--- src/rtl/mult_pkg.sv ---
// Shared definitions for the sequential shift-add multiplier.
// Contents: FSM state codes and enum, default operand width, clog2 helper.
package mult_pkg;

  localparam int unsigned MULT_W_DEF = 4;

  localparam logic [1:0] ST_IDLE = 2'd0;
  localparam logic [1:0] ST_BUSY = 2'd1;
  localparam logic [1:0] ST_DONE = 2'd2;

  typedef enum logic [1:0] {
    S_IDLE = ST_IDLE,
    S_BUSY = ST_BUSY,
    S_DONE = ST_DONE
  } state_t;

  // Ceiling log2, usable in constant expressions
  function automatic int unsigned clog2(input int unsigned value);
    int unsigned r;
    r = 0;
    for (int unsigned v = value - 1; v > 0; v = v >> 1) begin
      r = r + 1;
    end
    return r;
  endfunction

endpackage

--- src/rtl/seq_shift_add_mult_if.sv ---
// Handshake bundle of the shift-add multiplier.
//   i_valid/i_ready/A/B : operand channel (master drives i_valid, A, B)
//   o_valid/o_ready/P   : product channel (master drives o_ready)
//   busy                : status, high while iterating
// Modports: master (stimulus side), slave (multiplier side).
interface seq_shift_add_mult_if #(
  parameter int unsigned WIDTH = mult_pkg::MULT_W_DEF
);

  logic                 i_valid;
  logic                 i_ready;
  logic [WIDTH-1:0]     A;
  logic [WIDTH-1:0]     B;
  logic                 o_valid;
  logic                 o_ready;
  logic [2*WIDTH-1:0]   P;
  logic                 busy;

  modport master (
    output i_valid, A, B, o_ready,
    input  i_ready, o_valid, P, busy
  );

  modport slave (
    input  i_valid, A, B, o_ready,
    output i_ready, o_valid, P, busy
  );

endinterface

--- src/rtl/mult_operand_shifter.sv ---
// Operand shift registers for the shift-add multiplier.
//   clk, rst_n : clock, async active-low reset
//   load       : capture AS={0,A}, BS=B
//   step       : AS<<=1, BS>>=1 (load has priority)
//   A, B       : operands (already in magnitude form)
//   AS, BS     : registered shifted multiplicand / multiplier
module mult_operand_shifter
  import mult_pkg::*;
#(
  parameter int unsigned WIDTH = MULT_W_DEF
) (
  input  logic                 clk,
  input  logic                 rst_n,
  input  logic                 load,
  input  logic                 step,
  input  logic [WIDTH-1:0]     A,
  input  logic [WIDTH-1:0]     B,
  output logic [2*WIDTH-1:0]   AS,
  output logic [WIDTH-1:0]     BS
);

  // Load-or-shift registers
  always_ff @(posedge clk or negedge rst_n) begin
    if (!rst_n) begin
      AS <= '0;
      BS <= '0;
    end else if (load) begin
      AS <= {{WIDTH{1'b0}}, A};
      BS <= B;
    end else if (step) begin
      AS <= {AS[2*WIDTH-2:0], 1'b0};
      BS <= {1'b0, BS[WIDTH-1:1]};
    end
  end

endmodule

--- src/rtl/seq_shift_add_mult.sv ---
// Sequential shift-add multiplier with valid/ready on operand and product sides.
// Accepts A,B in IDLE, performs WIDTH add/shift steps in BUSY, then holds the
// 2*WIDTH-bit product in DONE until o_ready.
//   clk, rst_n : clock, async active-low reset
//   bus        : seq_shift_add_mult_if.slave (i_valid/i_ready/A/B, o_valid/o_ready/P, busy)
// Build option: MULT_SIGNED_EN selects two's-complement operands and product
// (magnitudes are multiplied, the sign is applied to the final product).
module seq_shift_add_mult
  import mult_pkg::*;
#(
  parameter int unsigned WIDTH = MULT_W_DEF
) (
  input  logic                  clk,
  input  logic                  rst_n,
  seq_shift_add_mult_if.slave   bus
);

  localparam int unsigned PW       = 2 * WIDTH;
  localparam int unsigned CNT_W    = clog2(WIDTH + 1);
  localparam logic [CNT_W-1:0] CNT_LAST = CNT_W'(WIDTH - 1);

  state_t             state;
  state_t             state_d;
  logic [CNT_W-1:0]   cnt;
  logic [PW-1:0]      acc;
  logic [PW-1:0]      acc_step;
  logic [PW-1:0]      as_q;
  logic [WIDTH-1:0]   bs_q;
  logic [WIDTH-1:0]   a_ld;
  logic [WIDTH-1:0]   b_ld;
  logic [PW-1:0]      p_final;
  logic               load;
  logic               step;
  logic               last;
  logic               unused_bs;

  // i_ready is high exactly in IDLE, so the handshake reduces to IDLE && i_valid
  assign load = (state == S_IDLE) && bus.i_valid;
  assign step = (state == S_BUSY);
  assign last = step && (cnt == CNT_LAST);

  // One shift-add step; wraps modulo 2^PW
  assign acc_step = acc + (bs_q[0] ? as_q : '0);

  // Only the LSB of the multiplier register feeds the adder
  assign unused_bs = ^bs_q[WIDTH-1:1];

`ifdef MULT_SIGNED_EN
  logic neg;

  // Magnitudes; -2^(WIDTH-1) maps to 2^(WIDTH-1), which fits unsigned
  assign a_ld    = bus.A[WIDTH-1] ? (~bus.A + WIDTH'(1)) : bus.A;
  assign b_ld    = bus.B[WIDTH-1] ? (~bus.B + WIDTH'(1)) : bus.B;
  assign p_final = neg ? (~acc_step + PW'(1)) : acc_step;

  // Result sign captured with the operands
  always_ff @(posedge clk or negedge rst_n) begin
    if (!rst_n) begin
      neg <= 1'b0;
    end else if (load) begin
      neg <= bus.A[WIDTH-1] ^ bus.B[WIDTH-1];
    end
  end
`else
  assign a_ld    = bus.A;
  assign b_ld    = bus.B;
  assign p_final = acc_step;
`endif

  mult_operand_shifter #(
    .WIDTH (WIDTH)
  ) u_shifter (
    .clk   (clk),
    .rst_n (rst_n),
    .load  (load),
    .step  (step),
    .A     (a_ld),
    .B     (b_ld),
    .AS    (as_q),
    .BS    (bs_q)
  );

  // Next-state logic
  always_comb begin
    state_d = state;
    unique case (state)
      S_IDLE:  if (bus.i_valid)        state_d = S_BUSY;
      S_BUSY:  if (cnt == CNT_LAST)    state_d = S_DONE;
      S_DONE:  if (bus.o_ready)        state_d = S_IDLE;
      default:                         state_d = S_IDLE;
    endcase
  end

  // State, datapath and registered outputs (outputs decoded from next state)
  always_ff @(posedge clk or negedge rst_n) begin
    if (!rst_n) begin
      state       <= S_IDLE;
      cnt         <= '0;
      acc         <= '0;
      bus.i_ready <= 1'b1;
      bus.o_valid <= 1'b0;
      bus.busy    <= 1'b0;
      bus.P       <= '0;
    end else begin
      state       <= state_d;
      bus.i_ready <= (state_d == S_IDLE);
      bus.o_valid <= (state_d == S_DONE);
      bus.busy    <= (state_d == S_BUSY);
      if (load) begin
        acc <= '0;
        cnt <= '0;
      end else if (step) begin
        acc <= acc_step;
        cnt <= cnt + CNT_W'(1);
      end
      // P only changes on entry to DONE
      if (last) begin
        bus.P <= p_final;
      end
    end
  end

endmodule
--- src/flat_wrapper.sv ---
// flat-port wrapper written by rule: the top's interface ports become plain ports
module seq_shift_add_mult_flat import mult_pkg::*;
#(
  parameter int unsigned WIDTH = MULT_W_DEF
)
  (clk, rst_n, bus_i_valid, bus_A, bus_B, bus_o_ready, bus_i_ready, bus_o_valid, bus_P, bus_busy);
  seq_shift_add_mult_if #(.WIDTH(WIDTH)) bus_i ();
  input  logic clk;
  input  logic rst_n;
  input wire logic [$bits(bus_i.i_valid)-1:0] bus_i_valid;
  input wire logic [$bits(bus_i.A)-1:0] bus_A;
  input wire logic [$bits(bus_i.B)-1:0] bus_B;
  input wire logic [$bits(bus_i.o_ready)-1:0] bus_o_ready;
  output wire logic [$bits(bus_i.i_ready)-1:0] bus_i_ready;
  output wire logic [$bits(bus_i.o_valid)-1:0] bus_o_valid;
  output wire logic [$bits(bus_i.P)-1:0] bus_P;
  output wire logic [$bits(bus_i.busy)-1:0] bus_busy;
  assign bus_i.i_valid = bus_i_valid;
  assign bus_i.A = bus_A;
  assign bus_i.B = bus_B;
  assign bus_i.o_ready = bus_o_ready;
  assign bus_i_ready = bus_i.i_ready;
  assign bus_o_valid = bus_i.o_valid;
  assign bus_P = bus_i.P;
  assign bus_busy = bus_i.busy;
  seq_shift_add_mult #(.WIDTH(WIDTH)) u_core (.clk(clk), .rst_n(rst_n), .bus(bus_i));
endmodule
--- config.mk ---
export PLATFORM = ihp-sg13g2
export DESIGN_NAME = seq_shift_add_mult_flat
export DESIGN_NICKNAME = d
export VERILOG_FILES = /design/src/rtl/mult_pkg.sv /design/src/rtl/seq_shift_add_mult_if.sv /design/src/rtl/mult_operand_shifter.sv /design/src/rtl/seq_shift_add_mult.sv /design/src/flat_wrapper.sv
export SDC_FILE = /design/constraint.sdc
export NUM_CORES = 1
export LEC_CHECK = 0
export ABC_AREA = 1
export CORE_MARGIN = 22
export CORE_UTILIZATION = 50
export DETAILED_ROUTE_END_ITERATION = 7
export DONT_BUFFER_PORTS = 1
export MAX_ROUTING_LAYER = Metal4
export PLACE_DENSITY = 0.81
export RECOVER_POWER = 50
export SLEW_MARGIN = 20
export SYNTH_ARGS = -nofsm -noshare
export SYNTH_HDL_FRONTEND = slang
export SYNTH_HIERARCHICAL = 1
export SYNTH_SLANG_ARGS = --single-unit
--- constraint.sdc ---
create_clock -name clk -period 1.2 [get_ports clk]
set_input_delay 0.3 -clock clk [delete_from_list [all_inputs] [get_ports clk]]
set_output_delay 0.3 -clock clk [all_outputs]
set_load 0.005 [all_outputs]
Word level (Yosys, flattened, before mapping)
Cells that the tools add are included.
{"block": "word_totals", "output_inout_bits": 11, "register_bits": 36, "in_bits": 12, "wordCells": 34}
{"block": "op_classes", "reduce_logical": 5, "n_eq_ne": 5, "addsub": 2, "n_mux": 13}
{"cell": "8-bit two-way mux", "count": 5}
{"cell": "8-bit adder", "count": 1}
{"cell": "4-bit two-way mux", "count": 2}
{"cell": "2-bit two-way mux", "count": 3}
{"cell": "3-bit two-way mux", "count": 2}
{"cell": "2-bit case mux with 3 select lines", "count": 1}
{"cell": "2-bit by 1-bit == test with 1-bit output (second input constant)", "count": 2}
{"cell": "2-bit == test (second input constant)", "count": 2}
{"cell": "2-bit zero test", "count": 2}
{"cell": "3-bit by 1-bit adder with 3-bit output (second input constant)", "count": 1}
{"cell": "3-bit by 2-bit == test with 1-bit output (second input constant)", "count": 1}
{"cell": "1-bit logical AND", "count": 2}
{"cell": "2-bit nonzero test", "count": 1}

Depth between registers and ports, before layout
Gate-level depths: netlist (run 1).
{"block": "logic_depth", "word_depth": 4, "depth_mapped": 15, "ltp_nobuf": 15}

Cells and area by module
Netlist (run 1), hierarchy kept.
{"module": "seq_shift_add_mult", "cells_each": 128, "instances": 1, "seq_area_each_um2": 1077.8, "area_each_um2": 2082.9}
{"module": "mult_operand_shifter", "cells_each": 60, "instances": 1, "seq_area_each_um2": 587.9, "area_each_um2": 979.8}

Least setup slack after synthesis (run 1)
OpenSTA, ideal clock, no wires.
{"block": "synth_timing", "path_kind": "reg-to-reg", "start": "register u_core.u_shifter.BS[0]", "end": "register u_core.acc[6]", "arrival_ps": 1115, "path_stages_with_launch": 14, "n_path_buf": 0, "period_less_slack_ps": 1245, "slack_ps": -45, "setup_time_ps": 131, "t_required_ps": 1069, "cell_sequence": "dfrbpq_1 nand3_1 o21ai_1 nand2_1 nand2_2 nand2_2 nand2_2 nand2_2 nand2_2 nand2_2 nand2_2 xor2_1 nand2_1 o21ai_1"}
{"block": "synth_via", "elab_chain_len": 4}
{"element": "start: declaration", "line": "mult_operand_shifter.sv:19", "rtl": "output logic [WIDTH-1:0] BS"}
{"element": "start signal: assignment", "line": "mult_operand_shifter.sv:32", "rtl": "BS <= {1'b0, BS[WIDTH-1:1]};"}
{"element": "8-bit two-way mux", "line": "seq_shift_add_mult.sv:43", "rtl": "assign acc_step = acc + (bs_q[0] ? as_q : '0);"}
{"element": "8-bit adder", "line": "seq_shift_add_mult.sv:43"}
{"element": "8-bit two-way mux", "line": "seq_shift_add_mult.sv:112", "rtl": "end else if (step) begin"}
{"element": "8-bit two-way mux", "line": "seq_shift_add_mult.sv:109", "rtl": "if (load) begin"}
{"element": "end signal: assignment", "line": "seq_shift_add_mult.sv:113", "rtl": "acc <= acc_step;"}
{"element": "end: declaration", "line": "seq_shift_add_mult.sv:25", "rtl": "logic [PW-1:0] acc;"}
Every way passes these cells. The select of a mux whose other input is x is not followed.
A chain may end at the register's enable or synchronous reset.

Final worst setup path (run 1)
{"block": "layout_timing", "start": "register u_core.u_shifter.BS[0]", "end": "register u_core.acc[7]"}
Same word-level chain as after synthesis.

==> results of run 1 <==
## worst reg2reg max path, delay by kind of cell, from the launching register on
kind	cells	stage delay (ns)
DFF	1	0.23
and+or+nand+nor	14	0.88
buffers and inverters	1	0.09
## kinds of logic (layout without fill, tap and decap cells)
kind of cell | Yosys count | in the layout
buffers and inverters | 26 | 63
XOR/XNOR | 7 | 7
multiplexers | 5 | 5
flip-flops | 34 | 34
AND/OR/NAND/NOR | 87 | 87
AO/OA/AOI/OAI | 29 | 29
## power groups by stage
| stage | combinational (mW) | clock, mW | sequential [mW] |
|---|---|---|---|
| global route | 1.14 | 0.635 | 2.39 |
| CTS | 0.978 | 0.588 | 2.36 |
| floorplan | 0.765 | 0 | 2.30 |
| global placement | 0.891 | 0 | 2.37 |
| detailed placement | 0.922 | 0 | 2.38 |
| finish | 0.998 | 0.568 | 2.35 |
## final timing paths
| kind | start | slack, ns | to |
|---|---|---|---|
| setup reg to reg | u_core/u_shifter/BS[0] | -0.09 | u_core/acc[7] |
| max in group asynchronous | rst_n | 0.99 | u_core/bus.P[5] |
| hold reg to reg | u_core/u_shifter/BS[3] | 0.29 | u_core/u_shifter/BS[3] |
| min in group clk | bus_B[3] | 0.18 | u_core/u_shifter/BS[3] |
| hold / removal | rst_n | 0.18 | u_core/u_shifter/BS[3] |
| setup / recovery | u_core/u_shifter/BS[0] | -0.09 | u_core/acc[7] |
## cell type report
class	instances	area (um2)
Sequential cell	34	1670
Multi-Input combinational cell	128	1210
Clock inverter	6	32.7
Timing Repair Buffer	26	227
Clock buffer	9	131
Fill cell	327	2480
Inverter	22	125
## stage by stage
step,cells,util
floorplan,188,-
global placement,203,0.533
detailed placement,203,0.533
CTS,229,0.578
global route,225,0.577
finish,225,0.577
## metal layers
metal   part of all wire  global-route usage  vias up  routed length, um
Metal3              0.41              0.0792       48               2040
Metal1                 -                   -      700                  -
Metal5                 0                   -        -                  0
Metal2              0.53               0.129      566               2660
Metal4             0.054             0.00132        0                270
## cells in the mapped netlist, types with 2 or more instances
cell type / n
nand2_1: 38
nor2b_1: 4
nand2_2: 11
dfrbpq_1: 34
xnor2_1: 2
o21ai_1: 16
nor2_1: 6
a21oi_1: 13
inv_1: 21
nand3_1: 20
nor2b_2: 4
xor2_1: 5
buf_8: 2
mux2_1: 5
nand2b_1: 2
## sequential cells by signal, summed over array words and instances (netlist names)
name	cells
u_core/bus.P	8
u_core/cnt	3
u_core/acc	8
u_core/u_shifter/BS	4
u_core/bus.o_valid	1
u_core/bus.i_ready	1
u_core/u_shifter/AS	8
u_core/state	1
## what timing repair did
item                                    4_1_cts  5_1_grt
endpoints found under the hold margin         0        0
endpoints found under the setup margin        4       14
resized for setup                             2        5
pin swaps                                     4        6
hold buffers                                  0        0
setup buffers                                11        3
==> impl_metrics.py, run 1 <==
metrics = {
    "floorplanning": {
        "rows": 20,
        "taps": 0,
        "dieArea_um2": 14900,
        "io_pins": 23,
        "core_um2": 5880,
        "die_h_um": 122,
        "start_util": 0.521,
        "die_w_um": 122,
    },
    "routing": {
        "remaining_drc_errors": 0,
        "drtIter0Drc": 59,
        "drtAntennaViolNets": 0,
        "drt_first_pass_iters": 4,
        "totalWireLength_um": 4980,
        "post_drt_wl_per_cell_um": 22.1,
        "vias": 1314,
        "via_per_inst": 5.84,
    },
    "finish": {
        "nets": 233,
        "diodes": 0,
        "area_growth_pct": 10.8,
        "drive_gt1_frac": 0.156,
        "final_cell_mix": "36 x nand2_1, 33 x dfrbpq_1, 27 x inv_1",
        "final_cell_area_um2": 3390,
        "layout_commonest_cell": "nand2_1",
    },
    "timing": {
        "layout_min_cycle_time_ns": 1.29,
        "setup_viol": 6,
        "rsz0062_at_grt": "yes",
        "max_freq_mhz": 775,
        "worst_slack_ns": -0.0907,
        "post-route-period-util": 1.08,
        "max_slew_margin": 0.935,
        "slew_viol_final": 0,
        "finalHoldViolCount": 0,
        "hold_ws_ns": 0.176,
        "drv_fanout": 0,
        "tns_ns": -0.345,
        "skew_ns": 0.00750,
        "max_slew.worst_pin.slew_ns": 0.162,
    },
    "clock_network": {
        "cts-buffers-inserted": 9,
        "cts_tree": "built",
        "cts_sinks": 34,
        "clk_latency_ns": 0.22,
        "cts_root_buf": "buf_4",
        "cts_buffer_depth": 2,
        "htreeDepth": 3,
        "clk_pin_slew_worst_paths_ns": 0.04,
    },
    "placement": {
        "gp_congestion": 0.597,
        "pre_cts_ws_ns": -0.0700,
        "hpwl_um": 3600,
        "io_buffers": 0,
        "place_area_um2": 3140,
    },
    "worst_setup_path": {
        "critical_path_depth": 15,
        "critPathMaxStageDelay_ns": 0.23,
        "critPathKind": "reg2reg",
        "cp.required_ns": 1.30,
        "arrival_ns": 1.39,
        "critPathMostFrequentCell": "nand2_2",
        "crit_path_max_fanout": 5,
        "cp_num_buf_inv": 1,
        "cp_slowest_cell": "dfrbpq_2",
        "cp-start-kind": "flop",
        "reg2reg_depth": 15,
        "crit_path_end_kind": "flop",
        "cp_cell_sequence": "buf_8 -> nand3_1 -> nor2b_2 -> nand2_2 -> nand2_2 -> nand2_2 -> nand2_2 -> nand2_2 -> nand2_2 -> nand2_2 -> nand2_2 -> nand2_2 -> nand3_1 -> nand3_1 -> nand2_1",
        "critPathTopFamily": "simple AND/OR/NAND/NOR gates",
    },
    "outcome": {
        "outcome": "finished, violations left",
        "violations": "negative setup slack",
    },
    "global_route": {
        "grt_antenna_before_repair": 0,
        "grt_overflow": 0,
        "grt_max_degree": 35,
        "grt_use_total": 0.0709,
        "grt_pass1_vias": 1356,
        "grt_pass1_wl_um": 7930,
    },
    "power_and_ir_drop": {
        "powerDensity_nw_per_um2": 1150,
        "clockPowerShare": 0.145,
        "p_seq_frac": 0.600,
        "power_mw": 3.92,
        "peakVddDrop_v": 0.00942,
        "p_switching_mw": 1.06,
        "swShare": 0.272,
        "combPwrFrac": 0.255,
        "p_leak_nw": 172,
        "power.internal_mw": 2.85,
    },
    "synthesis": {
        "synth-xor-area-share": 0.0332,
        "avgSynthCellArea_um2": 16.3,
        "yosys_register_bits": 34,
        "ys.warnings.count": 5,
        "yosys.area.top_type": "dfrbpq_1",
        "synthesis.instances": 188,
        "synth.distinct_cells": 20,
        "yosysSeqAreaShare": 0.544,
        "syn-cell-area_um2": 3060,
        "synth_mux_area_frac": 0.0296,
        "synth-simple-area-share": 0.243,
        "synthesis.nets": 200,
        "synth.area.top_cells": "dfrbpq_1 54%, nand2_1 9.0%, nand3_1 5.9%",
        "synth_compound_area_frac": 0.0859,
        "synth_top_area_frac": 0.544,
        "synth_comb_area_leader": "simple AND/OR/NAND/NOR gates",
        "ys.flop_type": "dfrbpq_1",
    },
    "hold_path": {
        "hold_path.class": "in2async",
    },
    "job": {
        "maxCapViolations": 0,
    },
}
Power figures use the tool's default switching activity.
==> run 2: changes to the inputs <==
--- a/config.mk
+++ b/config.mk
@@ -7,11 +7,10 @@
 export LEC_CHECK = 0
 export ABC_AREA = 1
 export CORE_MARGIN = 22
-export CORE_UTILIZATION = 50
+export CORE_UTILIZATION = 30
 export DETAILED_ROUTE_END_ITERATION = 7
 export DONT_BUFFER_PORTS = 1
-export MAX_ROUTING_LAYER = Metal4
-export PLACE_DENSITY = 0.81
+export PLACE_DENSITY = 0.56
 export RECOVER_POWER = 50
 export SLEW_MARGIN = 20
 export SYNTH_ARGS = -nofsm -noshare
==> impl_metrics.py, run 2 (same netlist as run 1, synthesis figures left out) <==
metrics = {
    "routing": {
        "highest_layer": "Metal4",
        "totalWireLength_um": 5160,
        "vias": 1276,
        "remaining_drc_errors": 0,
        "via_per_inst": 5.52,
        "drtAntennaViolNets": 0,
        "wl_metal3_um": 2170,
        "metal2_length_um": 2950,
        "wl_metal4_um": 45,
        "drt_first_pass_iters": 4,
        "post_drt_wl_per_cell_um": 22.4,
        "drtIter0Drc": 55,
    },
    "timing": {
        "slew_viol_final": 0,
        "post-route-period-util": 1.03,
        "skew_ns": 0.00257,
        "setup_viol": 4,
        "max_freq_mhz": 811,
        "rsz0062_at_grt": "yes",
        "finalHoldViolCount": 0,
        "hold_ws_ns": 0.167,
        "worst_slack_ns": -0.0329,
        "drv_fanout": 0,
        "max_slew.worst_pin.slew_ns": 0.176,
        "max_slew_margin": 0.930,
        "layout_min_cycle_time_ns": 1.23,
    },
    "global_route": {
        "grt_pass1_vias": 1323,
        "grt_use_total": 0.0364,
        "grt_max_degree": 35,
        "grt_overflow": 0,
        "grt_antenna_before_repair": 0,
        "grt_pass1_wl_um": 8330,
    },
    "clock_network": {
        "clk_pin_slew_worst_paths_ns": 0.04,
        "htreeDepth": 3,
        "cts-buffers-inserted": 9,
        "cts_tree": "built",
        "cts_buffer_depth": 2,
        "clk_latency_ns": 0.23,
        "cts_root_buf": "buf_4",
        "cts_sinks": 34,
    },
    "floorplanning": {
        "rows": 26,
        "dieArea_um2": 21000,
        "taps": 0,
        "die_h_um": 145,
        "die_w_um": 145,
        "io_pins": 23,
        "start_util": 0.309,
        "core_um2": 9910,
    },
    "finish": {
        "area_growth_pct": 12.0,
        "diodes": 0,
        "drive_gt1_frac": 0.143,
        "nets": 239,
        "final_cell_mix": "38 x nand2_1, 33 x dfrbpq_1, 27 x inv_1, 27 x buf_1, 20 x nand3_1",
        "reg_top3": "u_core/acc: 8 flops, u_core/bus.P: 8 flops, u_core/u_shifter/AS: 8 flops",
        "layout_commonest_cell": "nand2_1",
        "final_cell_area_um2": 3430,
        "fin_cells": 231,
        "fillers": 669,
    },
    "worst_setup_path": {
        "endpoint": "u_core/bus.P[7]",
        "cp_cell_sequence": "buf_2 -> nand3_1 -> nor2b_2 -> nand2_1 -> nand2_2 -> nand2_2 -> nand2_2 -> nand2_2 -> nand2_2 -> nand2_2 -> nand2_2 -> nand2_2 -> nand3_1 -> nand3_1 -> nand2_1",
        "crit_path_max_fanout": 6,
        "r2r_start": "u_core/u_shifter/BS[0]",
        "cp-start-kind": "flop",
        "critPathKind": "reg2reg",
        "cp-startpoint": "u_core/u_shifter/BS[0]",
        "cp.required_ns": 1.31,
        "worst-r2r-setup-slack_ns": -0.03,
        "cp_slowest_cell": "dfrbpq_2",
        "arrival_ns": 1.35,
        "critPathMostFrequentCell": "nand2_2",
        "crit_path_end_kind": "flop",
        "critPathMaxStageDelay_ns": 0.21,
        "reg2reg_depth": 15,
        "reg2reg_to": "u_core/bus.P[7]",
    },
    "placement": {
        "hpwl_um": 3840,
        "dp_cells": 208,
        "gp_congestion": 0.480,
        "place_area_um2": 3170,
        "io_buffers": 0,
        "pre_cts_ws_ns": -0.0564,
    },
    "power_and_ir_drop": {
        "power_mw": 3.93,
        "p_leak_nw": 414,
        "powerDensity_nw_per_um2": 1140,
        "peakVddDrop_v": 0.00653,
    },
    "outcome": {
        "outcome": "finished, violations left",
        "violations": "negative setup slack",
    },
    "hold_path": {
        "hold_path.class": "in2async",
    },
    "job": {
        "maxCapViolations": 0,
    },
}
## run 2: how the worst min path moves through the flow
stage,from,to
after floorplan,u_core/u_shifter/BS[3],u_core/u_shifter/BS[3]
after global placement,u_core/u_shifter/BS[3],u_core/u_shifter/BS[3]
after detailed placement,u_core/u_shifter/BS[3],u_core/u_shifter/BS[3]
after CTS,bus_o_ready,u_core/bus.o_valid
after global routing,bus_o_ready,u_core/bus.o_valid
final,rst_n,u_core/u_shifter/AS[6]
## run 2: per-stage QoR
step                      utilization  TNS (ns)
final                           0.346    -0.113
after global routing            0.346    -0.711
after CTS                       0.342   -0.0326
after detailed placement        0.320    -0.130
after global placement          0.320         0
after floorplan                     -   -0.0128
## run 2: metal layers
metal | GRT usage | vias up
Metal5 | 0 | -
Metal4 | 0 | 0
Metal3 | 0.0558 | 10
Metal2 | 0.0948 | 550
Metal1 | - | 716
## run 2: report_power, final
group	switching, mW	internal (mW)
clock network	0.284	0.289
logic	0.587	0.438
registers	0.187	2.14
## run 2: worst max-delay path, delay by kind of cell (launching register included)
family | cells | cell delay (ns)
AND/OR/NAND/NOR | 14 | 0.83
buffers and inverters | 1 | 0.09
flip-flops | 1 | 0.21
## run 2: repair_timing
| action | 4_1_cts | 5_1_grt |
|---|---|---|
| resized for setup | 2 | 4 |
| setup buffers | 7 | 4 |
| hold buffers | 0 | 0 |
| endpoints found under the setup margin | 4 | 9 |
| pin swaps | 3 | 2 |
## run 2: final cells by class
cell class | instances | area, um2 | area share
Sequential cell | 34 | 1670 | 0.486
Multi-Input combinational cell | 128 | 1200 | 0.351
Timing Repair Buffer | 32 | 270 | 0.0788
Clock buffer | 9 | 131 | 0.0381
Inverter | 22 | 125 | 0.0365
Clock inverter | 6 | 32.7 | 0.00952
